File: config.mk
export PLATFORM = asap7
export DESIGN_NAME = uart_core_flat
export DESIGN_NICKNAME = d
export VERILOG_FILES = /design/src/rtl/uart_core_if.sv /design/src/rtl/uart_core.sv /design/src/flat_wrapper.sv
export SDC_FILE = /design/constraint.sdc
export NUM_CORES = 1
export LEC_CHECK = 0
export BUFFER_PORTS_ARGS = -buffer_cell BUFx2_ASAP7_75t_R
export CORE_ASPECT_RATIO = 1.2
export CORE_UTILIZATION = 65
export CORNER = TC
export CTS_CLUSTER_DIAMETER = 5
export DETAILED_ROUTE_END_ITERATION = 16
export MAX_ROUTING_LAYER = M5
export PLACE_DENSITY = 0.94
export SLEW_MARGIN = 20
export SYNTH_ARGS = -nofsm -noshare
export SYNTH_HDL_FRONTEND = slang
export SYNTH_SLANG_ARGS = --single-unit
File: constraint.sdc
# times in ps, capacitances in fF
create_clock -name CLK_50MHZ -period 760 [get_ports CLK_50MHZ]
set_clock_uncertainty 5 [all_clocks]
set_input_delay 114 -clock CLK_50MHZ [delete_from_list [all_inputs] [get_ports CLK_50MHZ]]
set_output_delay 114 -clock CLK_50MHZ [all_outputs]
set_load 2 [all_outputs]
File: src/rtl/uart_core_if.sv
// Byte/trigger/serial bundle between uart_core and its user.
// The serial lines ride here too, so one modport pair covers the whole block.
interface uart_core_if;
    logic       RX;
    logic       TX;
    logic [7:0] DATA_IN;
    logic [7:0] DATA_OUT;
    logic       TRG_WRITE;
    logic       TRG_READ;
    logic       FLOW;
    logic       DONE;

    modport master (
        output RX, DATA_IN, TRG_WRITE, TRG_READ, FLOW,
        input  TX, DATA_OUT, DONE
    );

    modport slave (
        input  RX, DATA_IN, TRG_WRITE, TRG_READ, FLOW,
        output TX, DATA_OUT, DONE
    );
endinterface

File: src/rtl/uart_core.sv
// Full-duplex 8N1 UART: edge-triggered single-byte transmitter plus a
// mid-bit sampling receiver with optional arm-before-receive mode.
module uart_core #(
    parameter int unsigned CLK_HZ = 50000000,
    parameter int unsigned BAUD   = 115200
) (
    input logic        CLK_50MHZ,
    input logic        RST,
    uart_core_if.slave bus
);
    localparam int unsigned DIV   = CLK_HZ / BAUD;
    localparam int unsigned HALF  = DIV / 2;
    localparam int unsigned CNT_W = $clog2(DIV + 1);
    localparam logic [CNT_W-1:0] DIV_LAST  = CNT_W'(DIV - 1);
    localparam logic [CNT_W-1:0] HALF_LAST = CNT_W'(HALF - 1);

    typedef enum logic [1:0] {S_IDLE, S_START, S_DATA, S_STOP} state_e;

    state_e             tx_state_q, tx_state_d;
    logic [CNT_W-1:0]   tx_cnt_q, tx_cnt_d;
    logic [2:0]         tx_bit_q, tx_bit_d;
    logic [7:0]         tx_data_q, tx_data_d;
    logic               tx_q, tx_d;
    logic               tx_done;

    state_e             rx_state_q, rx_state_d;
    logic [CNT_W-1:0]   rx_cnt_q, rx_cnt_d;
    logic [2:0]         rx_bit_q, rx_bit_d;
    logic [7:0]         rx_shift_q, rx_shift_d;
    logic [7:0]         dout_q, dout_d;
    logic               armed_q, armed_d;
    logic               rx_done;
    logic               done_q, done_d;

    logic               wr_prev_q, wr_low_seen_q, rd_prev_q;
    logic               rx_s1_q, rx_s2_q, rx_prev_q;
    logic               wr_edge, rd_edge, rx_en;

    // A write needs TRG_WRITE to have been seen low since reset, so a level held through reset is not a write
    assign wr_edge = bus.TRG_WRITE & ~wr_prev_q & wr_low_seen_q;
    assign rd_edge = bus.TRG_READ & ~rd_prev_q;
    assign rx_en   = bus.FLOW | armed_q;

    assign bus.TX       = tx_q;
    assign bus.DATA_OUT = dout_q;
    assign bus.DONE     = done_q;

    always_ff @(posedge CLK_50MHZ or posedge RST) begin
        if (RST) begin
            tx_state_q    <= S_IDLE;
            tx_cnt_q      <= '0;
            tx_bit_q      <= '0;
            tx_data_q     <= '0;
            tx_q          <= 1'b1;
            rx_state_q    <= S_IDLE;
            rx_cnt_q      <= '0;
            rx_bit_q      <= '0;
            rx_shift_q    <= '0;
            dout_q        <= '0;
            armed_q       <= 1'b0;
            done_q        <= 1'b0;
            wr_prev_q     <= 1'b0;
            wr_low_seen_q <= 1'b0;
            rd_prev_q     <= 1'b0;
            rx_s1_q       <= 1'b1;
            rx_s2_q       <= 1'b1;
            rx_prev_q     <= 1'b1;
        end else begin
            tx_state_q    <= tx_state_d;
            tx_cnt_q      <= tx_cnt_d;
            tx_bit_q      <= tx_bit_d;
            tx_data_q     <= tx_data_d;
            tx_q          <= tx_d;
            rx_state_q    <= rx_state_d;
            rx_cnt_q      <= rx_cnt_d;
            rx_bit_q      <= rx_bit_d;
            rx_shift_q    <= rx_shift_d;
            dout_q        <= dout_d;
            armed_q       <= armed_d;
            done_q        <= done_d;
            wr_prev_q     <= bus.TRG_WRITE;
            wr_low_seen_q <= wr_low_seen_q | ~bus.TRG_WRITE;
            rd_prev_q     <= bus.TRG_READ;
            rx_s1_q       <= bus.RX;
            rx_s2_q       <= rx_s1_q;
            rx_prev_q     <= rx_s2_q;
        end
    end

    // Transmitter: each of START, 8x DATA, STOP lasts DIV cycles
    always_comb begin
        tx_state_d = tx_state_q;
        tx_cnt_d   = tx_cnt_q;
        tx_bit_d   = tx_bit_q;
        tx_data_d  = tx_data_q;
        tx_done    = 1'b0;
        tx_d       = 1'b1;
        case (tx_state_q)
            S_IDLE: begin
                if (wr_edge) begin
                    tx_state_d = S_START;
                    tx_data_d  = bus.DATA_IN;
                    tx_cnt_d   = '0;
                end
            end
            S_START: begin
                if (tx_cnt_q == DIV_LAST) begin
                    tx_state_d = S_DATA;
                    tx_cnt_d   = '0;
                    tx_bit_d   = '0;
                end else begin
                    tx_cnt_d = tx_cnt_q + CNT_W'(1);
                end
            end
            S_DATA: begin
                if (tx_cnt_q == DIV_LAST) begin
                    tx_cnt_d = '0;
                    if (tx_bit_q == 3'd7) tx_state_d = S_STOP;
                    else                  tx_bit_d   = tx_bit_q + 3'd1;
                end else begin
                    tx_cnt_d = tx_cnt_q + CNT_W'(1);
                end
            end
            S_STOP: begin
                if (tx_cnt_q == DIV_LAST) begin
                    tx_state_d = S_IDLE;
                    tx_cnt_d   = '0;
                    tx_done    = 1'b1;
                end else begin
                    tx_cnt_d = tx_cnt_q + CNT_W'(1);
                end
            end
            default: tx_state_d = S_IDLE;
        endcase
        // Line level follows the state being entered so TX stays a clean register output
        case (tx_state_d)
            S_START: tx_d = 1'b0;
            S_DATA:  tx_d = tx_data_d[tx_bit_d];
            default: tx_d = 1'b1;
        endcase
    end

    // Receiver: confirm start at half bit, then sample every DIV cycles
    always_comb begin
        rx_state_d = rx_state_q;
        rx_cnt_d   = rx_cnt_q;
        rx_bit_d   = rx_bit_q;
        rx_shift_d = rx_shift_q;
        dout_d     = dout_q;
        rx_done    = 1'b0;
        case (rx_state_q)
            S_IDLE: begin
                if (rx_en && rx_prev_q && !rx_s2_q) begin
                    rx_state_d = S_START;
                    rx_cnt_d   = '0;
                end
            end
            S_START: begin
                if (rx_cnt_q == HALF_LAST) begin
                    rx_cnt_d   = '0;
                    rx_bit_d   = '0;
                    rx_state_d = rx_s2_q ? S_IDLE : S_DATA;
                end else begin
                    rx_cnt_d = rx_cnt_q + CNT_W'(1);
                end
            end
            S_DATA: begin
                if (rx_cnt_q == DIV_LAST) begin
                    rx_cnt_d   = '0;
                    rx_shift_d = {rx_s2_q, rx_shift_q[7:1]};
                    if (rx_bit_q == 3'd7) rx_state_d = S_STOP;
                    else                  rx_bit_d   = rx_bit_q + 3'd1;
                end else begin
                    rx_cnt_d = rx_cnt_q + CNT_W'(1);
                end
            end
            S_STOP: begin
                if (rx_cnt_q == DIV_LAST) begin
                    rx_state_d = S_IDLE;
                    rx_cnt_d   = '0;
                    if (rx_s2_q) begin
                        dout_d  = rx_shift_q;
                        rx_done = 1'b1;
                    end
                end else begin
                    rx_cnt_d = rx_cnt_q + CNT_W'(1);
                end
            end
            default: rx_state_d = S_IDLE;
        endcase
    end

    // Arming: a fresh TRG_READ wins over a same-cycle capture clear
    always_comb begin
        armed_d = armed_q;
        if (rx_done) armed_d = 1'b0;
        if (rd_edge) armed_d = 1'b1;
        done_d = tx_done | rx_done;
    end
endmodule

File: src/flat_wrapper.sv
// flat-port wrapper written by rule: the top's interface ports become plain ports
module uart_core_flat 
#(
    parameter int unsigned CLK_HZ = 50000000,
    parameter int unsigned BAUD   = 115200
)
  (CLK_50MHZ, RST, bus_RX, bus_DATA_IN, bus_TRG_WRITE, bus_TRG_READ, bus_FLOW, bus_TX, bus_DATA_OUT, bus_DONE);
  uart_core_if bus_i ();
  input logic CLK_50MHZ;
  input logic RST;
  input wire logic [$bits(bus_i.RX)-1:0] bus_RX;
  input wire logic [$bits(bus_i.DATA_IN)-1:0] bus_DATA_IN;
  input wire logic [$bits(bus_i.TRG_WRITE)-1:0] bus_TRG_WRITE;
  input wire logic [$bits(bus_i.TRG_READ)-1:0] bus_TRG_READ;
  input wire logic [$bits(bus_i.FLOW)-1:0] bus_FLOW;
  output wire logic [$bits(bus_i.TX)-1:0] bus_TX;
  output wire logic [$bits(bus_i.DATA_OUT)-1:0] bus_DATA_OUT;
  output wire logic [$bits(bus_i.DONE)-1:0] bus_DONE;
  assign bus_i.RX = bus_RX;
  assign bus_i.DATA_IN = bus_DATA_IN;
  assign bus_i.TRG_WRITE = bus_TRG_WRITE;
  assign bus_i.TRG_READ = bus_TRG_READ;
  assign bus_i.FLOW = bus_FLOW;
  assign bus_TX = bus_i.TX;
  assign bus_DATA_OUT = bus_i.DATA_OUT;
  assign bus_DONE = bus_i.DONE;
  uart_core #(.CLK_HZ(CLK_HZ), .BAUD(BAUD)) u_core (.CLK_50MHZ(CLK_50MHZ), .RST(RST), .bus(bus_i));
endmodule
File: asap7_excerpts/config.mk
# From asap7/config.mk (excerpt)
# A value set with ?= is a default, which the design's own settings replace.
export DONT_USE_CELLS          = *x1p*_ASAP7* *xp*_ASAP7*
export DONT_USE_CELLS          += SDF* ICG*
export IO_PLACER_H             ?= M4
export IO_PLACER_V             ?= M5
export PLACE_DENSITY ?= 0.60
export MIN_ROUTING_LAYER       ?= M2
export MIN_CLK_ROUTING_LAYER   ?= M4
export MAX_ROUTING_LAYER       ?= M7
File: asap7_excerpts/tech.lef
# From asap7/lef/asap7_tech_1x_201209.lef (excerpt)
LAYER M2
  TYPE ROUTING ;
  DIRECTION HORIZONTAL ;
  WIDTH 0.018 ;
  PITCH 0.045 0.036 ;
END M2
LAYER M3
  TYPE ROUTING ;
  DIRECTION VERTICAL ;
  PITCH 0.036 ;
  WIDTH 0.018 ;
END M3
LAYER M4
  TYPE ROUTING ;
  DIRECTION HORIZONTAL ;
  PITCH 0.048 ;
  WIDTH 0.024 ;
END M4
LAYER M5
  TYPE ROUTING ;
  DIRECTION VERTICAL ;
  PITCH 0.048 ;
  WIDTH 0.024 ;
END M5
LAYER M6
  TYPE ROUTING ;
  DIRECTION HORIZONTAL ;
  PITCH 0.064 ;
  WIDTH 0.032 ;
END M6
LAYER M7
  TYPE ROUTING ;
  DIRECTION VERTICAL ;
  PITCH 0.064 ;
  WIDTH 0.032 ;
  TYPE ROUTING ;
  DIRECTION VERTICAL ;
END M7
# From asap7/lef/asap7sc7p5t_28_R_1x_220121a.lef (excerpt)
SITE asap7sc7p5t
  CLASS CORE ;
  SIZE 0.054 BY 0.270 ;
END asap7sc7p5t
File: asap7_excerpts/setRC.tcl
# From asap7/setRC.tcl (excerpt)
# Resistance in kohm and capacitance in fF, per um of wire. Final timing uses extracted values instead.
set_layer_rc -layer M2 -resistance 4.62311E-02 -capacitance 1.84542E-01
set_layer_rc -layer M3 -resistance 3.63251E-02 -capacitance 1.53955E-01
set_layer_rc -layer M4 -resistance 2.03083E-02 -capacitance 1.89434E-01
set_layer_rc -layer M5 -resistance 1.93005E-02 -capacitance 1.71593E-01
set_layer_rc -layer M6 -resistance 1.18619E-02 -capacitance 1.76146E-01
set_layer_rc -layer M7 -resistance 1.25311E-02 -capacitance 1.47030E-01
set_wire_rc -signal -resistance 3.23151E-02 -capacitance 1.73323E-01
set_wire_rc -clock -resistance 5.13971E-02 -capacitance 1.44549E-01
File: asap7_excerpts/cells.lib
/* An excerpt, not the whole library; the values are those that the flow read. It holds, for a
   selection of cell families, the type with the most instances after synthesis of the first run.
   Some cells of the worst setup path after layout of the first run are included. Delay tables are
   given for some arcs of that path, cut to the rows and columns near its slews and loads. Of an
   arc's conditions, only those that set its delay on the path are kept. The other tables are
   samples, cut to their first index points. Units and nominal conditions, the same in each file,
   are given once. Everything else is left out. */
/* asap7/lib/NLDM/asap7sc7p5t_AO_RVT_TT_nldm_211120.lib.gz */
library (asap7sc7p5t_AO_RVT_TT_nldm_211120) {
  delay_model : table_lookup;
  capacitive_load_unit (1,ff);
  leakage_power_unit : "1pW";
  time_unit : "1ps";
  voltage_unit : "1V";
  input_threshold_pct_fall : 50;
  input_threshold_pct_rise : 50;
  nom_temperature : 25;
  nom_voltage : 0.7;
  output_threshold_pct_fall : 50;
  output_threshold_pct_rise : 50;
  slew_lower_threshold_pct_fall : 10;
  slew_lower_threshold_pct_rise : 10;
  slew_upper_threshold_pct_fall : 90;
  slew_upper_threshold_pct_rise : 90;
  operating_conditions (PVT_0P7V_25C) {
    process : 1;
    temperature : 25;
    voltage : 0.7;
  }
  lu_table_template (delay_template_7x7_x1) {
    variable_1 : input_net_transition;
    variable_2 : total_output_net_capacitance;
  }
  cell (AO33x2_ASAP7_75t_R) {
    area : 0.1458;
    pin (Y) {
      direction : output;
      function : "(A1 * A2 * A3) + (B1 * B2 * B3)";
      timing () {
        related_pin : "A2";
        timing_sense : positive_unate;
        timing_type : combinational;
        when : "(A1 * A3 * B1 * B2 * !B3)";
        cell_rise (delay_template_7x7_x1) {
          index_1 ("5, 10");
          index_2 ("1.44, 2.88, 5.76");
          values ( \
            "30.4614, 35.0986, 42.6177", \
            "31.6889, 36.3121, 43.8353" \
          );
        }
      }
    }
    pin (A1) {
      direction : input;
      capacitance : 0.492687;
    }
    pin (A2) {
      direction : input;
      capacitance : 0.428966;
    }
    pin (A3) {
      direction : input;
      capacitance : 0.462165;
    }
    pin (B1) {
      direction : input;
      capacitance : 0.525446;
    }
    pin (B2) {
      direction : input;
      capacitance : 0.467888;
    }
    pin (B3) {
      direction : input;
      capacitance : 0.489034;
    }
  }
}
/* asap7/lib/NLDM/asap7sc7p5t_INVBUF_RVT_TT_nldm_220122.lib.gz */
library (asap7sc7p5t_INVBUF_RVT_TT_nldm_211120) {
  cell (INVx1_ASAP7_75t_R) {
    area : 0.04374;
    leakage_power () {
      value : 51.1588;
    }
    pin (Y) {
      direction : output;
      function : "!A";
    }
    pin (A) {
      direction : input;
      capacitance : 0.619928;
    }
  }
}
/* asap7/lib/NLDM/asap7sc7p5t_OA_RVT_TT_nldm_211120.lib.gz */
library (asap7sc7p5t_OA_RVT_TT_nldm_211120) {
  lu_table_template (delay_template_7x7_x1) {
    variable_1 : input_net_transition;
    variable_2 : total_output_net_capacitance;
  }
  cell (OA21x2_ASAP7_75t_R) {
    area : 0.10206;
    leakage_power () {
      value : 177.822;
    }
    pin (Y) {
      direction : output;
      function : "(A1 * B) + (A2 * B)";
      timing () {
        related_pin : "B";
        timing_sense : positive_unate;
        timing_type : combinational;
        when : "(A1 * !A2)";
        cell_rise (delay_template_7x7_x1) {
          index_1 ("10, 20, 40");
          index_2 ("1.44, 2.88");
          values ( \
            "22.9436, 26.6196", \
            "25.2324, 28.9025", \
            "29.2952, 33.0099" \
          );
        }
      }
    }
    pin (A1) {
      direction : input;
      capacitance : 0.554684;
    }
    pin (A2) {
      direction : input;
      capacitance : 0.584891;
    }
    pin (B) {
      direction : input;
      capacitance : 0.572654;
    }
  }
  cell (OA31x2_ASAP7_75t_R) {
    area : 0.2187;
    pin (Y) {
      direction : output;
      function : "(A1 * B1) + (A2 * B1) + (A3 * B1)";
      timing () {
        related_pin : "A2";
        timing_sense : positive_unate;
        timing_type : combinational;
        cell_rise (delay_template_7x7_x1) {
          index_1 ("5, 10, 20, 40");
          index_2 ("1.44, 2.88");
          values ( \
            "25.9342, 29.8794", \
            "27.3955, 31.3509", \
            "30.4807, 34.4155", \
            "36.6358, 40.5622" \
          );
        }
      }
    }
    pin (A1) {
      direction : input;
      capacitance : 0.881756;
    }
    pin (A2) {
      direction : input;
      capacitance : 0.886317;
    }
    pin (A3) {
      direction : input;
      capacitance : 1.06364;
    }
    pin (B1) {
      direction : input;
      capacitance : 0.5018;
    }
  }
}
/* asap7/lib/NLDM/asap7sc7p5t_SEQ_RVT_TT_nldm_220123.lib */
library (asap7sc7p5t_SEQ_RVT_TT_nldm_220123) {
  lu_table_template (delay_template_7x7) {
    variable_1 : input_net_transition;
    variable_2 : total_output_net_capacitance;
  }
  power_lut_template (passive_power_template_7x1) {
    variable_1 : input_transition_time;
  }
  cell (DFFASRHQNx1_ASAP7_75t_R) {
    area : 0.37908;
    leakage_power () {
      value : 288.555;
    }
    pin (QN) {
      direction : output;
      function : "IQN";
      timing () {
        related_pin : "CLK";
        timing_sense : non_unate;
        timing_type : rising_edge;
        cell_rise (delay_template_7x7) {
          index_1 ("20, 40, 80");
          index_2 ("5.76, 11.52");
          values ( \
            "84.197, 108.496", \
            "89.7751, 114.05", \
            "97.6775, 121.97" \
          );
        }
      }
    }
    pin (CLK) {
      direction : input;
      capacitance : 0.462899;
      internal_power () {
        when : "(!D * !RESETN * !SETN * !QN)";
        rise_power (passive_power_template_7x1) {
          index_1 ("5, 10, 20");
          values ( \
            "0.267014, 0.264108, 0.259228" \
          );
        }
      }
    }
    pin (D) {
      direction : input;
      capacitance : 0.561679;
    }
    pin (RESETN) {
      direction : input;
      capacitance : 0.73979;
    }
    pin (SETN) {
      direction : input;
      capacitance : 1.07945;
    }
    ff (IQN,IQNN) {
      clear : "!SETN";
      clocked_on : "CLK";
      next_state : "!D";
      preset : "!RESETN";
    }
  }
}
/* asap7/lib/NLDM/asap7sc7p5t_SIMPLE_RVT_TT_nldm_211120.lib.gz */
library (asap7sc7p5t_SIMPLE_RVT_TT_nldm_211120) {
  lu_table_template (delay_template_7x7_x1) {
    variable_1 : input_net_transition;
    variable_2 : total_output_net_capacitance;
  }
  power_lut_template (power_template_7x7_x1) {
    variable_1 : input_transition_time;
    variable_2 : total_output_net_capacitance;
  }
  cell (NAND2x1_ASAP7_75t_R) {
    area : 0.08748;
    leakage_power () {
      value : 91.2355;
    }
    pin (Y) {
      direction : output;
      function : "(!A) + (!B)";
      timing () {
        related_pin : "B";
        timing_sense : negative_unate;
        timing_type : combinational;
        cell_rise (delay_template_7x7_x1) {
          index_1 ("80, 160");
          index_2 ("0.72, 1.44");
          values ( \
            "24.1527, 30.6965", \
            "33.4962, 42.2914" \
          );
        }
      }
      internal_power () {
        related_pin : "B";
        rise_power (power_template_7x7_x1) {
          index_1 ("5, 10");
          index_2 ("0.72, 1.44");
          values ( \
            "0.193895, 0.201608", \
            "0.186267, 0.19231" \
          );
        }
      }
    }
    pin (A) {
      direction : input;
      capacitance : 0.990183;
    }
    pin (B) {
      direction : input;
      capacitance : 0.990331;
    }
  }
  cell (OR2x2_ASAP7_75t_R) {
    area : 0.08748;
    pin (Y) {
      direction : output;
      function : "(A) + (B)";
      timing () {
        related_pin : "A";
        timing_sense : positive_unate;
        timing_type : combinational;
        cell_rise (delay_template_7x7_x1) {
          index_1 ("10, 20, 40");
          index_2 ("1.44, 2.88");
          values ( \
            "20.4722, 23.8963", \
            "23.8738, 27.2537", \
            "29.8404, 33.2585" \
          );
        }
      }
    }
    pin (A) {
      direction : input;
      capacitance : 0.506717;
    }
    pin (B) {
      direction : input;
      capacitance : 0.520764;
    }
  }
  cell (OR4x1_ASAP7_75t_R) {
    area : 0.10206;
    pin (Y) {
      direction : output;
      function : "(A) + (B) + (C) + (D)";
      timing () {
        related_pin : "D";
        timing_sense : positive_unate;
        timing_type : combinational;
        cell_fall (delay_template_7x7_x1) {
          index_1 ("40, 80, 160");
          index_2 ("11.52, 23.04, 46.08");
          values ( \
            "84.3385, 122.039, 196.768", \
            "89.9795, 127.712, 202.461", \
            "98.0583, 136.125, 210.858" \
          );
        }
      }
    }
    pin (A) {
      direction : input;
      capacitance : 0.596175;
    }
    pin (B) {
      direction : input;
      capacitance : 0.551855;
    }
    pin (C) {
      direction : input;
      capacitance : 0.547777;
    }
    pin (D) {
      direction : input;
      capacitance : 0.567232;
    }
  }
}
## Yosys cells after proc, flatten, opt, wreduce, memory -nomap -nowiden

Cells that the tools add are included.

| word-level totals | value |
|---|---|
| register bits | 61 |
| input bits | 14 |
| output and inout port bits | 10 |
| logic and storage cells | 105 |

| operators by class | value |
|---|---|
| add/sub/neg operators | 4 |
| $lt $le $gt $ge | 1 |
| eq/ne operators | 20 |
| multiplexer cells | 40 |
| bitwise logic cells | 9 |
| reductions and logical operators | 13 |

Operators by type and width:

| kind | count |
|---|---|
| two-way mux 9 bit | 5 |
| case mux 9 bit (3 select lines) | 1 |
| two-way mux 2 bit | 11 |
| adder 9 x 1 -> 9 bit (second input constant) | 2 |
| == test 9 bit (second input constant) | 2 |
| two-way mux 3 bit | 6 |
| case mux 9 bit (2 select lines) | 1 |
| two-way mux 8 bit | 2 |
| case mux 2 bit (4 select lines) | 2 |
| inequality test 2 x 1 -> 1 bit (second input constant) | 6 |
| case mux 3 bit (2 select lines) | 2 |
| == test 2 bit (second input constant) | 5 |
| == test 9 x 8 -> 1 bit (second input constant) | 1 |
| two-way mux 1 bit | 8 |
| adder 3 x 1 -> 3 bit (second input constant) | 2 |
| == test 2 x 1 -> 1 bit (second input constant) | 3 |
| == test 3 bit (second input constant) | 2 |
| AND reduction 5 bit | 1 |
| zero test 2 bit | 2 |
| < comparator 3 x 4 -> 1 bit (second input constant) | 1 |
| AND reduction 4 bit | 1 |
| nonzero test 2 bit | 2 |
| AND 1 bit | 3 |
| binary-select mux 1 bit (select 3 bit) | 1 |
| 10 further kinds | 15 |

## Depth between registers and ports, before layout

Gate-level depths: netlist of the first run.

| logic depth | value |
|---|---|
| depth in word-level cells | 8 |
| depth in mapped cells | 10 |
| mapped depth without buffers | 8 |

## Worst setup path after synthesis of the first run

Ideal clock, no wire load.

| timing | value |
|---|---|
| path type | input-to-reg |
| from | input port bus_FLOW |
| to | register u_core.rx_cnt_q[8] |
| library setup time | 18.8 ps |
| data arrival time | 339.5 ps |
| required time | 736.2 ps |
| setup slack | 396.8 ps |
| stages on the path | 6 |
| path buffers | 0 |
| path through | OA211x2 > NOR3x1 > OR5x1 > OR5x1 > XOR2x2 > AND2x2 |

| on the way | value |
|---|---|
| cells in the longest elaborated chain, start to end | 4 |

Ends and longest elaborated chain:

| what | RTL line | text |
|---|---|---|
| start: declaration | flat_wrapper.sv:15 | `input wire logic [$bits(bus_i.FLOW)-1:0] bus_FLOW;` |
| OR 1 bit | uart_core.sv:42 | `assign rx_en = bus.FLOW \| armed_q;` |
| logical AND 1 bit (2 in series) | uart_core.sv:153 | `if (rx_en && rx_prev_q && !rx_s2_q) begin` |
| inequality test 2 x 1 -> 1 bit (no source line) | -- |  |
| end signal: assignment | uart_core.sv:75 | `rx_cnt_q <= rx_cnt_d;` |
| end: declaration | uart_core.sv:27 | `logic [CNT_W-1:0] rx_cnt_q, rx_cnt_d;` |

Every way passes these cells.
A chain may end at the register's enable or synchronous reset.

## Worst setup path after layout of the first run

| timing | value |
|---|---|
| from | register u_core.tx_state_q[1] |
| to | register u_core.tx_q (netlist: u_core.bus.TX) |

| on the way | value |
|---|---|
| cells in the longest elaborated chain, start to end | 5 |
| elaborated cells between the ends (all ways) | 17 |
| classes of those cells | 5 x eq/ne; 11 x mux; 1 x reduce/logical |

Ends and longest elaborated chain:

| what | RTL line | text |
|---|---|---|
| start: declaration | uart_core.sv:19 | `state_e tx_state_q, tx_state_d;` |
| start signal: assignment | uart_core.sv:69 | `tx_state_q <= tx_state_d;` |
| zero test 2 bit | uart_core.sv:98 | `case (tx_state_q)` |
| two-way mux 8 bit | uart_core.sv:98 |  |
| named net u_core.tx_data_d[6] | uart_core.sv:22 | `logic [7:0] tx_data_q, tx_data_d;` |
| binary-select mux 1 bit (select 3 bit) | uart_core.sv:138 | `S_DATA: tx_d = tx_data_d[tx_bit_d];` |
| two-way mux 1 bit (not written as such) | uart_core.sv:138 |  |
| case mux 1 bit (2 select lines) | uart_core.sv:136 | `case (tx_state_d)` |
| named net u_core.tx_d | uart_core.sv:23 | `logic tx_q, tx_d;` |
| end signal: assignment | uart_core.sv:73 | `tx_q <= tx_d;` |
| end: declaration | uart_core.sv:23 |  |

The timed path passes the listed nets, and every way through them passes these cells. The select of a mux whose other input is x is not followed.

## Cells and area after synthesis of the first run, for the excerpt's cell types

Instances and area:

| library cell | count | total area (um^2) |
|---|---|---|
| DFFASRHQNx1 | 61 | 23.124 |
| INVx1 | 50 | 2.187 |
| NAND2x1 | 35 | 3.062 |
| OA21x2 | 29 | 2.960 |
| OR2x2 | 11 | 0.962 |
| OR4x1 | 8 | 0.816 |
| OA31x2 | 3 | 0.656 |
| AO33x2 | 2 | 0.292 |
| other types (30) | 122 | 12.787 |
| all cells | 321 | 46.846 |

## Worst setup path after layout of the first run, arc by arc

Loads are pin plus wire capacitance. Wire resistance can move a delay away from a plain table lookup.

| launch | value |
|---|---|
| path type | reg-to-reg |
| launch clock arrival | 62.2 ps |

Arc by arc:

| library cell | timing arc | edge in and out | wire delay to the input (ps) | slew at the input (ps) | fanout | load capacitance (fF) | cell delay (ps) | arrival at the output (ps) |
|---|---|---|---|---|---|---|---|---|
| DFFASRHQNx1 | CLK -> QN | rise -> rise | 0.0 | 32.2 | 10 | 8.87 | 100.2 | 162.4 |
| NAND2x2 | B -> Y | rise -> fall | 0.9 | 92.9 | 10 | 9.68 | 39.8 | 203.1 |
| OR4x1 | D -> Y | fall -> fall | 0.9 | 56.5 | 16 | 14.24 | 93.9 | 297.9 |
| NAND2x1 | B -> Y | fall -> rise | 2.9 | 110.6 | 1 | 0.84 | 28.9 | 329.7 |
| OA21x2 | B -> Y | rise -> rise | 0.1 | 30.9 | 2 | 1.34 | 27.2 | 356.9 |
| OR2x2 | A -> Y | rise -> rise | 0.1 | 15.1 | 1 | 0.61 | 20.2 | 377.2 |
| AO33x2 | A2 -> Y | rise -> rise | 0.1 | 7.6 | 1 | 1.27 | 30.5 | 407.8 |
| OA31x2 | A2 -> Y | rise -> rise | 0.1 | 15.2 | 1 | 0.62 | 26.7 | 434.7 |

| at the end point | value |
|---|---|
| data arrival time | 434.7 ps |
| required time | 805.0 ps |
| setup slack | 370.2 ps |

==> results of run 1 <==
==> worst max-delay path: stages, from the launching register on <==
cell         delay (ps)
DFFASRHQNx1         100
NAND2x2              40
OR4x1                94
NAND2x1              29
OA21x2               27
OR2x2                20
AO33x2               31
OA31x2               27
==> synthesized netlist by cell type, types with 3 or more instances <==
cell         count
AOI21x1          3
INVx1           50
AND4x1           5
BUFx6f           4
BUFx2            6
OAI21x1         11
XOR2x2           3
NAND2x1         35
AND3x1           7
OA21x2          29
XNOR2x2          3
OA211x2          4
NOR2x1           9
OR4x1            8
AO32x1           4
OA31x2           3
OR3x1           14
OR2x2           11
DFFASRHQNx1     61
AO21x1          12
AND2x2          17
==> metrics by stage <==
| step | util | power [mW] | cell area (um2) | setup slack (ps) |
|---|---|---|---|---|
| after floorplan | - | 0.145 | 49.5 | 397 |
| after global placement | 0.732 | 0.149 | 51.9 | 377 |
| after detailed placement | 0.732 | 0.149 | 51.9 | 370 |
| after CTS | 0.752 | 0.209 | 53.3 | 372 |
| after global routing | 0.752 | 0.216 | 53.3 | 359 |
| final | 0.752 | 0.209 | 53.3 | 370 |
==> area by class of cell <==
cell class	count	area (um2)
clock buffer	11	1.04
multi-input combinational	195	20.0
tie	61	2.67
fill	350	17.6
clock inverter	4	0.379
tap	68	1.98
inverter	52	2.35
timing repair buffer	24	1.76
sequential	61	23.1
==> state kept, by name (all words and copies together) (netlist names), 2 cells and up <==
| signal | cells |
|---|---|
| u_core.rx_cnt_q | 9 |
| u_core.bus.DATA_OUT | 8 |
| u_core.tx_cnt_q | 9 |
| u_core.rx_bit_q | 3 |
| u_core.tx_data_q | 8 |
| u_core.rx_shift_q | 8 |
| u_core.tx_bit_q | 3 |
| u_core.rx_state_q | 2 |
| u_core.tx_state_q | 2 |
==> cells in the final DEF (no fill, tap or decap), types with 2 or more instances in the layout <==
master / n
DFFASRHQNx1: 61
TIEHIx1: 61
INVx1: 49
NAND2x1: 35
BUFx2: 32
OA21x2: 29
AND2x2: 17
OR3x1: 14
AO21x1: 12
OR2x2: 11
OAI21x1: 11
NOR2x1: 9
OR4x1: 8
AND3x1: 7
AND4x1: 5
OA211x2: 4
AO32x1: 4
INVx4: 4
XOR2x2: 3
AOI21x1: 3
XNOR2x2: 3
OA31x2: 3
AND5x1: 2
NOR3x1: 2
OR5x1: 2
OR4x2: 2
INVx2: 2
AO33x2: 2
==> layer usage <==
layer  wire, um  track usage  vias up
M1            -            -     1165
M2          250        0.173     1692
M3          388        0.190      180
M4           51       0.0262       28
M5           24       0.0345        0
M6            0            -        0
M7            0            -        -
==> where the power goes <==
part           leakage [nW]  internal [mW]  switching [mW]  total, mW
registers              9.68         0.0819          0.0154     0.0972
logic                  27.2         0.0251          0.0255     0.0506
clock network          1.62         0.0245          0.0366     0.0611
==> worst paths after layout <==
| kind | endpoint | slack, ps | cells after the start |
|---|---|---|---|
| setup / recovery | u_core.bus.TX | 370 | 7 |
| hold / removal | u_core.rx_s2_q | 41 | 1 |
| setup reg to reg | u_core.bus.TX | 370 | 7 |
| hold reg to reg | u_core.rx_s2_q | 41 | 1 |
| max in group asynchronous | u_core.bus.TX | 540 | 3 |
| min in group asynchronous | u_core.rx_shift_q[0] | 63 | 2 |
==> logic make-up (layout without fill, tap and decap cells) <==
family / count (synthesis) / after routing / synth area share
AOI/OAI and AO/OA: 71 / 71 / 0.170
xor gates and xnor gates: 7 / 7 / 0.0243
buffers and inverters: 64 / 91 / 0.0791
DFF: 61 / 61 / 0.494
other: 1 / 61 / 0.000934
and+or+nand+nor: 117 / 117 / 0.232
==> metrics.md, run 1 <==
| Metric | Value |
|---|---|
| Post-synth top area share | `0.494` |
| Drt pass-1 iters | `4` |
| Post-synthesis sequential area ratio | `0.494` |
| HP Start | `u_core.rx_s1_q` |
| Initial Utilization | `0.661` |
| Critical Path AT | `435 ps` |
| Number of gates resized after CTS | `0` |
| Slew margin rel. | `0.509` |
| CP startpoint | `u_core.tx_state_q[1]` |
| CTS Buf Count | `9` |
| Drt wl/cell | `1.50 um` |
| Setup Viol. Count Final | `0` |
| Hold_ws | `40.5 ps` |
| Antenna viol nets, final | `0` |
| Hold Buf Count CTS | `0` |
| Via density | `6.44` |
| Crit path launch type | `flip-flop` |
| First-pass GRT wire length | `1.25 mm` |
| H-Tree Depth | `3` |
| Worst-Margin Slew | `157 ps` |
| Synth Flop Type | `DFFASRHQNx1` |
| Placed cells | `461` |
| Synth Register Bits | `61` |
| Post-Syn Area | `46.8 um2` |
| Status | `complete, no violations` |
| Mapped Cells | `321` |
| Yosys warns | `1` |
| RSZ-0062 raised after global routing | `false` |
| Total gr overflow | `0` |
| Routability cong. | `between 0.6 and 0.7` |
| Via count | `3,065` |
| Mean Syn Cell Area | `0.146 um2` |
| Post-CTS Setup Repair Bufs | `0` |
| Largest net degree at the start of global routing | `34` |
| Clock buffer depth | `2` |
| Die Y | `11.3 um` |
| Critical setup path kind | `flip-flop to flip-flop` |
| Setup TNS | `0 ps` |
| Clock latency on the worst-skew pair | `63 ps` |
| Gr usage total | `0.113` |
| Synth cell types | `38` |
| Final Cycle Share | `0.513` |
| N_diodes | `0` |
| CP max FO | `16` |
| FF-to-FF Start | `u_core.tx_state_q[1]` |
| I/O pin cnt | `24` |
| Core Footprint | `70.9 um2` |
| Clock transition at path regs | `32 ps` |
| Static Leakage | `approximately 39 nW` |
| Cell area power density | `3920 nW/um2` |
| I/O Buffers | `23` |
| Die area | `about 110 um2` |
| Hpwl dp | `526 um` |
| Min Clock Period, post-route | `390 ps` |
| Root Driver | `BUFx2` |
| NumNets Final | `418` |
| Slew Limit Fails | `0` |
| Layout cell share with drive strength beyond 1 | `0.292` |
| Area contributors post-synth | `DFFASRHQNx1 49%, NAND2x1 6.5%, OA21x2 6.3%, INVx1 4.7%, AND2x2 3.2%` |
| CTS Sinks | `61` |
| CTS tree | `done` |
| Via count of the first global-routing pass | `2,923` |
| CP Capture Type | `flip-flop` |
| Hold Fails Final Rpt | `0` |
| Drt drc | `0` |
| Top cell type by total area after synthesis | `DFFASRHQNx1` |
| Iter 0 DRT Violations | `79` |
| Final Non-Filler Cells | `476` |
| CP required | `805 ps` |
| DIE WIDTH | `between 9 and 10 um` |
| Worst VDD drop | `roughly 0.00096 V` |
| Max frequency | `2.57 GHz` |
| Cell Rows | `34` |
| Max Cap Viol | `0` |
| Type of the tightest min-delay check | `flip-flop to flip-flop` |
| Synth async-reset ratio | `1.00` |
| WL final | `714 um` |
| P&R area growth vs syn | `13.7%` |
No activity file was read; power rests on OpenSTA's default activity.
==> run 2, diff against run 1 <==
--- a/config.mk
+++ b/config.mk
@@ -5,14 +5,15 @@
 export SDC_FILE = /design/constraint.sdc
 export NUM_CORES = 1
 export LEC_CHECK = 0
+export ABC_AREA = 1
 export BUFFER_PORTS_ARGS = -buffer_cell BUFx2_ASAP7_75t_R
 export CORE_ASPECT_RATIO = 1.2
-export CORE_UTILIZATION = 65
+export CORE_UTILIZATION = 55
 export CORNER = TC
 export CTS_CLUSTER_DIAMETER = 5
 export DETAILED_ROUTE_END_ITERATION = 16
 export MAX_ROUTING_LAYER = M5
-export PLACE_DENSITY = 0.94
+export PLACE_DENSITY = 0.85
 export SLEW_MARGIN = 20
 export SYNTH_ARGS = -nofsm -noshare
 export SYNTH_HDL_FRONTEND = slang
==> constraint.sdc (replaced) <==
# times in ps, capacitances in fF
create_clock -name CLK_50MHZ -period 320 [get_ports CLK_50MHZ]
set_clock_uncertainty 5 [all_clocks]
set_input_delay 48 -clock CLK_50MHZ [delete_from_list [all_inputs] [get_ports CLK_50MHZ]]
set_output_delay 48 -clock CLK_50MHZ [all_outputs]
set_load 2 [all_outputs]
==> metrics.md, run 2 <==
| Metric | Value |
|---|---|
| Status | `complete, no violations` |
| Slew Limit Fails | `0` |
| Placed instance area | `53.7 um2` |
| HP Start | `bus_RX` |
| Gr usage total | `0.0979` |
| Drt pass-1 iters | `3` |
| CTS tree | `done` |
| Largest net degree at the start of global routing | `36` |
| FF-to-FF Start | `u_core.tx_cnt_q[8]` |
| Cell Rows | `37` |
| Number of gates resized after CTS | `0` |
| CP startpoint | `u_core.tx_cnt_q[8]` |
| Synth Flop Type | `DFFASRHQNx1` |
| Setup Viol. Count Final | `0` |
| Critical Path AT | `342 ps` |
| Area contributors post-synth | `DFFASRHQNx1 49%, NOR2x1 8.8%, AO21x1 6.3%, INVx1 5.1%, NAND2x1 4.1%` |
| NumNets Final | `between 400 and 500` |
| Post-synth top area share | `0.487` |
| DIE WIDTH | `10.5 um` |
| WL final | `731 um` |
| Max Cap Viol | `0` |
| Critical setup path kind | `flip-flop to flip-flop` |
| Top-count cell post-synth | `DFFASRHQNx1` |
| CTS Buf Count | `9` |
| Clock transition at path regs | `31 ps` |
| Die Y | `12.2 um` |
| Antenna viol nets, final | `0` |
| Max frequency | `3.28 GHz` |
| Drt drc | `0` |
| Total gr overflow | `0` |
| Hold Buf Count CTS | `11` |
| Core Footprint | `approximately 84 um2` |
| P&R area growth vs syn | `19.0%` |
| Routability cong. | `0.586` |
| Type of the tightest min-delay check | `input port to flip-flop` |
| Via count | `3,083` |
| Cell area power density | `9330 nW/um2` |
| Mean Syn Cell Area | `0.145 um2` |
| Synth cell types | `36` |
| Clock latency on the worst-skew pair | `between 60 and 70 ps` |
| Static Leakage | `between 30 and 40 nW` |
| H-Tree Depth | `3` |
| Iter 0 DRT Violations | `between 80 and 90` |
| Layout filler cell count | `between 400 and 500` |
| Post-synthesis sequential area ratio | `0.487` |
| I/O Buffers | `23` |
| Post-CTS Setup Repair Bufs | `0` |
| I/O pin cnt | `24` |
| CTS Sinks | `61` |
| RSZ-0062 raised after global routing | `false` |
| First-pass GRT wire length | `1.25 mm` |
| CP Capture Type | `flip-flop` |
| CP required | `357 ps` |
| Design area | `approximately 57 um2` |
| Synth Register Bits | `61` |
| Commonest cells post-synth | `61 x DFFASRHQNx1, 55 x INVx1, 48 x NOR2x1` |
| Post-Syn Area | `47.5 um2` |
| N_diodes | `0` |
| Drt wl/cell | `1.42 um` |
| CP max FO | `8` |
| Commonest non-fill, non-tap cells in the layout | `61 x DFFASRHQNx1, 61 x TIEHIx1, 54 x INVx1` |
| Worst VDD drop | `0.00269 V` |
| Min Clock Period, post-route | `305 ps` |
| Hpwl dp | `540 um` |
| Setup TNS | `0 ps` |
| Slew margin rel. | `0.473` |
| Die area | `between 100 and 150 um2` |
| Hold Fails Final Rpt | `0` |
| Crit path launch type | `flip-flop` |
| Final Cycle Share | `0.953` |
| Yosys warns | `1` |
| Via density | `6.01` |
| Mapped Cells | `328` |
| Worst-Margin Slew | `between 150 and 200 ps` |
| Root Driver | `BUFx2` |
| Via count of the first global-routing pass | `2,946` |
| Clock buffer depth | `2` |
| Regs by FF count | `u_core.rx_cnt_q (9), u_core.tx_cnt_q (9)` |
| Initial Utilization | `0.564` |
| Layout cell share with drive strength beyond 1 | `0.230` |
| Top cell type by total area after synthesis | `DFFASRHQNx1` |
| Synth async-reset ratio | `1.00` |
==> run 2: cell count changes in the layout (fill, tap and decap cells not counted), moves of 11 or more <==
cell,before,now
AND2x2,17,3
AO21x1,12,34
BUFx2,32,47
NAND2x1,35,22
NOR2x1,9,48
OA21x2,29,6
OR2x2,11,0
==> run 2: kinds of logic (layout without fill, tap and decap cells) <==
logic type      count (synthesis)  count (layout)  share of synthesized area
xor+xnor                        7               7                     0.0236
simple gates                  110             110                      0.237
compound gates                 78              78                      0.172
flops                          61              61                      0.487
buf+inv                        71             122                     0.0786
other cells                     1              61                   0.000921
==> run 2: power breakdown <==
part           leakage (nW)  total, mW  internal, mW  switching, mW
sequential             9.70      0.219         0.196         0.0224
combinational          27.9      0.133        0.0584         0.0749
clock                  2.23      0.175        0.0947         0.0804
total                  39.9      0.527         0.350          0.178
==> run 2: path summary, 6_finish.rpt <==
check                           slack (ps)  cells past startpoint                   end
max in group asynchronous              191                      3  u_core.tx_state_q[0]
worst min-delay path                    10                      3        u_core.rx_s1_q
min in group asynchronous               10                      2    u_core.rx_cnt_q[8]
worst max-delay path                    15                     10         u_core.bus.TX
worst max register to register          15                     10         u_core.bus.TX
worst min register to register          37                      1        u_core.rx_s2_q
==> run 2: metal layers <==
layer | wire length (um) | track usage
M7 | 0 | -
M6 | 0 | -
M5 | 24 | 0.0309
M4 | 42 | 0.0180
M3 | 391 | 0.159
M2 | 273 | 0.159
==> run 2: metrics by stage <==
stage | utilization | setup slack, ps | total power, mW | std cells | hold slack, ps
after floorplan | - | 22.8 | 0.342 | 388 | 32.6
after global placement | 0.638 | 26.3 | 0.353 | 483 | 43.6
after detailed placement | 0.638 | 19.2 | 0.354 | 483 | 43.9
after CTS | 0.669 | 16.7 | 0.529 | 510 | 0.738
after global routing | 0.672 | 2.50 | 0.545 | 513 | 4.35
final | 0.672 | 15.1 | 0.527 | 513 | 10.4
==> run 2: final cells by class <==
class	count	area, um2	share of cell area
Tie cell	61	2.67	0.0472
Timing Repair Buffer	44	3.31	0.0586
Inverter	62	2.89	0.0511
Sequential cell	61	23.1	0.409
Clock buffer	15	1.72	0.0304
Multi-Input combinational cell	195	20.6	0.364
Clock inverter	1	0.0729	0.00129
Tap cell	74	2.16	0.0382
==> run 2: critical path, stage by stage, from the launching register on <==
cell and delay, ps:
DFFASRHQNx1 80, NOR2x2 24, NAND3x2 26, NOR2x2 27
NAND2x1 26, INVx2 13, OAI21x1 28, NAND2x1 16
OAI21x1 14, OAI21x1 12, OAI21x1 12
==> run 3, diff against run 2 <==
--- a/config.mk
+++ b/config.mk
@@ -13,7 +13,7 @@
 export CTS_CLUSTER_DIAMETER = 5
 export DETAILED_ROUTE_END_ITERATION = 16
 export MAX_ROUTING_LAYER = M5
-export PLACE_DENSITY = 0.85
+export PLACE_DENSITY = 0.78
 export SLEW_MARGIN = 20
 export SYNTH_ARGS = -nofsm -noshare
 export SYNTH_HDL_FRONTEND = slang
==> metrics.md, run 3 (synthesis results as in run 2) <==
| Metric | Value |
|---|---|
| Cell Rows | `37` |
| WL final | `717 um` |
| Core Footprint | `between 80 and 90 um2` |
| CP Buf/Inv Count | `1` |
| Final Cycle Share | `0.955` |
| Static Leakage | `40.0 nW` |
| Drt wl/cell | `1.40 um` |
| CP most frequent cell | `OAI21x1` |
| Hold Fails Final Rpt | `0` |
| Family with the most delay on the worst path | `simple AND/OR/NAND/NOR gates` |
| Clock latency on the worst-skew pair | `63 ps` |
| CP max FO | `4` |
| Setup WS post-layout | `between 10 and 15 ps` |
| CTS Buf Count | `9` |
| Wire length on M2 | `278 um` |
| Total gr overflow | `0` |
| Antenna viol nets, final | `0` |
| Setup Viol. Count Final | `0` |
| Crit-path slowest cell | `DFFASRHQNx1` |
| First-pass GRT wire length | `between 1 and 1.5 mm` |
| NumNets Final | `approximately 450` |
| Cell area power density | `9160 nW/um2` |
| Largest net degree at the start of global routing | `35` |
| H-Tree Depth | `3` |
| M4 routed WL | `~35 um` |
| Status | `complete, no violations` |
| Layout filler cell count | `476` |
| Pre-CTS WS | `15.2 ps` |
| Clock transition at path regs | `roughly 32 ps` |
| Max frequency | `about 3.3 GHz` |
| Drt pass-1 iters | `4` |
| Slew Limit Fails | `0` |
| Drt drc | `0` |
| CP required | `about 360 ps` |
| Max Cap Viol | `0` |
| Root Driver | `BUFx2` |
| CTS tree | `done` |
| Routability cong. | `0.591` |
| Via count of the first global-routing pass | `about 3,000` |
| Hpwl dp | `528 um` |
| DIE WIDTH | `about 10 um` |
| CP max stage delay | `81 ps` |
| Via count | `2,939` |
| Die Y | `between 10 and 15 um` |
| N_diodes | `0` |
| Regs by FF count | `u_core.rx_cnt_q (9), u_core.tx_cnt_q (9)` |
| Die area | `128 um2` |
| I/O pin cnt | `24` |
| Initial Utilization | `0.564` |
| Gr usage total | `0.0999` |
| Worst path cell trace | `NOR2x2 -> INVx2 -> NOR2x1 -> NAND3x1 -> OAI21x1 -> NAND2x2 -> NAND2x1 -> AOI21x1 -> NOR3x1 -> OAI21x1` |
| I/O Buffers | `23` |
| Slew margin rel. | `0.598` |
| Flop-to-flop setup slack | `14 ps` |
| Setup TNS | `0 ps` |
| Min Clock Period, post-route | `around 300 ps` |
| Layout cell share with drive strength beyond 1 | `0.230` |
| Worst-Margin Slew | `129 ps` |
| P&R area growth vs syn | `19.0%` |
| Commonest non-fill, non-tap cells in the layout | `61 x DFFASRHQNx1, 61 x TIEHIx1, 54 x INVx1` |
| Worst VDD drop | `0.00277 V` |
| Routed wl M3 | `378 um` |
| CTS Sinks | `61` |
| Critical setup path kind | `flip-flop to flip-flop` |
| Type of the tightest min-delay check | `input port to flip-flop` |
| Iter 0 DRT Violations | `95` |
| Clock buffer depth | `2` |
| Via density | `roughly 5.7` |
| Crit path launch type | `flip-flop` |
| Critical Path AT | `345 ps` |
| RSZ-0062 raised after global routing | `false` |
| CP Capture Type | `flip-flop` |
[run 3: cell types whose count changed in the layout (fill, tap and decap cells not counted)]
cell,previous run,this run
BUFx10,4,3
BUFx3,7,4
INVx5,0,1
BUFx6f,0,2
INVx3,3,2
BUFx2,47,49
[run 3: routing by layer]
layer  global-route usage  up-vias  share of wire
M1                      -     1190              -
M2                  0.160     1625           0.39
M5                 0.0335        0          0.035
M7                      -        -              0
M6                      -        0              0
M3                  0.160      100           0.53
M4                 0.0205       24          0.049
[run 3: tightest hold or removal path: cells and delay by family]
family                 cells  cell delay [ps]
buffers and inverters      3               49
[run 3: cell type report]
type / instances / area, um2 / share of cell area
flip-flops and latches: 61 / 23.1 / 0.409
repair buffers: 44 / 3.41 / 0.0604
well taps: 74 / 2.16 / 0.0382
multi-input cells: 195 / 20.6 / 0.364
inverters: 62 / 2.89 / 0.0511
tie cells: 61 / 2.67 / 0.0472
clock inverters: 1 / 0.102 / 0.00181
clock buffers: 15 / 1.59 / 0.0281
[run 3: metrics by stage]
step	power [mW]	cell area (um2)	util	hold WS, ps	std cells
after global routing	0.537	56.5	0.672	2.83	513
after detailed placement	0.353	53.6	0.636	44.2	480
final	0.518	56.5	0.672	11.7	513
after global placement	0.352	53.6	0.636	42.8	480
after CTS	0.519	56.2	0.668	1.21	509
after floorplan	0.342	50.1	-	32.6	388
[run 3: power by group]
| group | internal [mW] | switching [mW] | total (mW) |
|---|---|---|---|
| Combinational | 0.0580 | 0.0739 | 0.132 |
| Clock | 0.0854 | 0.0807 | 0.166 |
| Sequential | 0.196 | 0.0231 | 0.220 |
[run 3: final timing paths]
path                                     from  cells after the start                    to
min in group asynchronous                 RST                      3   u_core.tx_data_q[2]
max                        u_core.tx_cnt_q[8]                     10         u_core.bus.TX
min                                    bus_RX                      3        u_core.rx_s1_q
max reg2reg                u_core.tx_cnt_q[8]                     10         u_core.bus.TX
max in group asynchronous                 RST                      4  u_core.rx_shift_q[3]
min reg2reg                    u_core.rx_s1_q                      1        u_core.rx_s2_q
[run 3: timing repair]
action                                  4_1_cts  5_1_grt
hold endpoints to repair                     12        3
gates resized for setup                       0        0
endpoints found under the setup margin        0        1
setup buffers                                 0        2
hold buffers                                 13        2
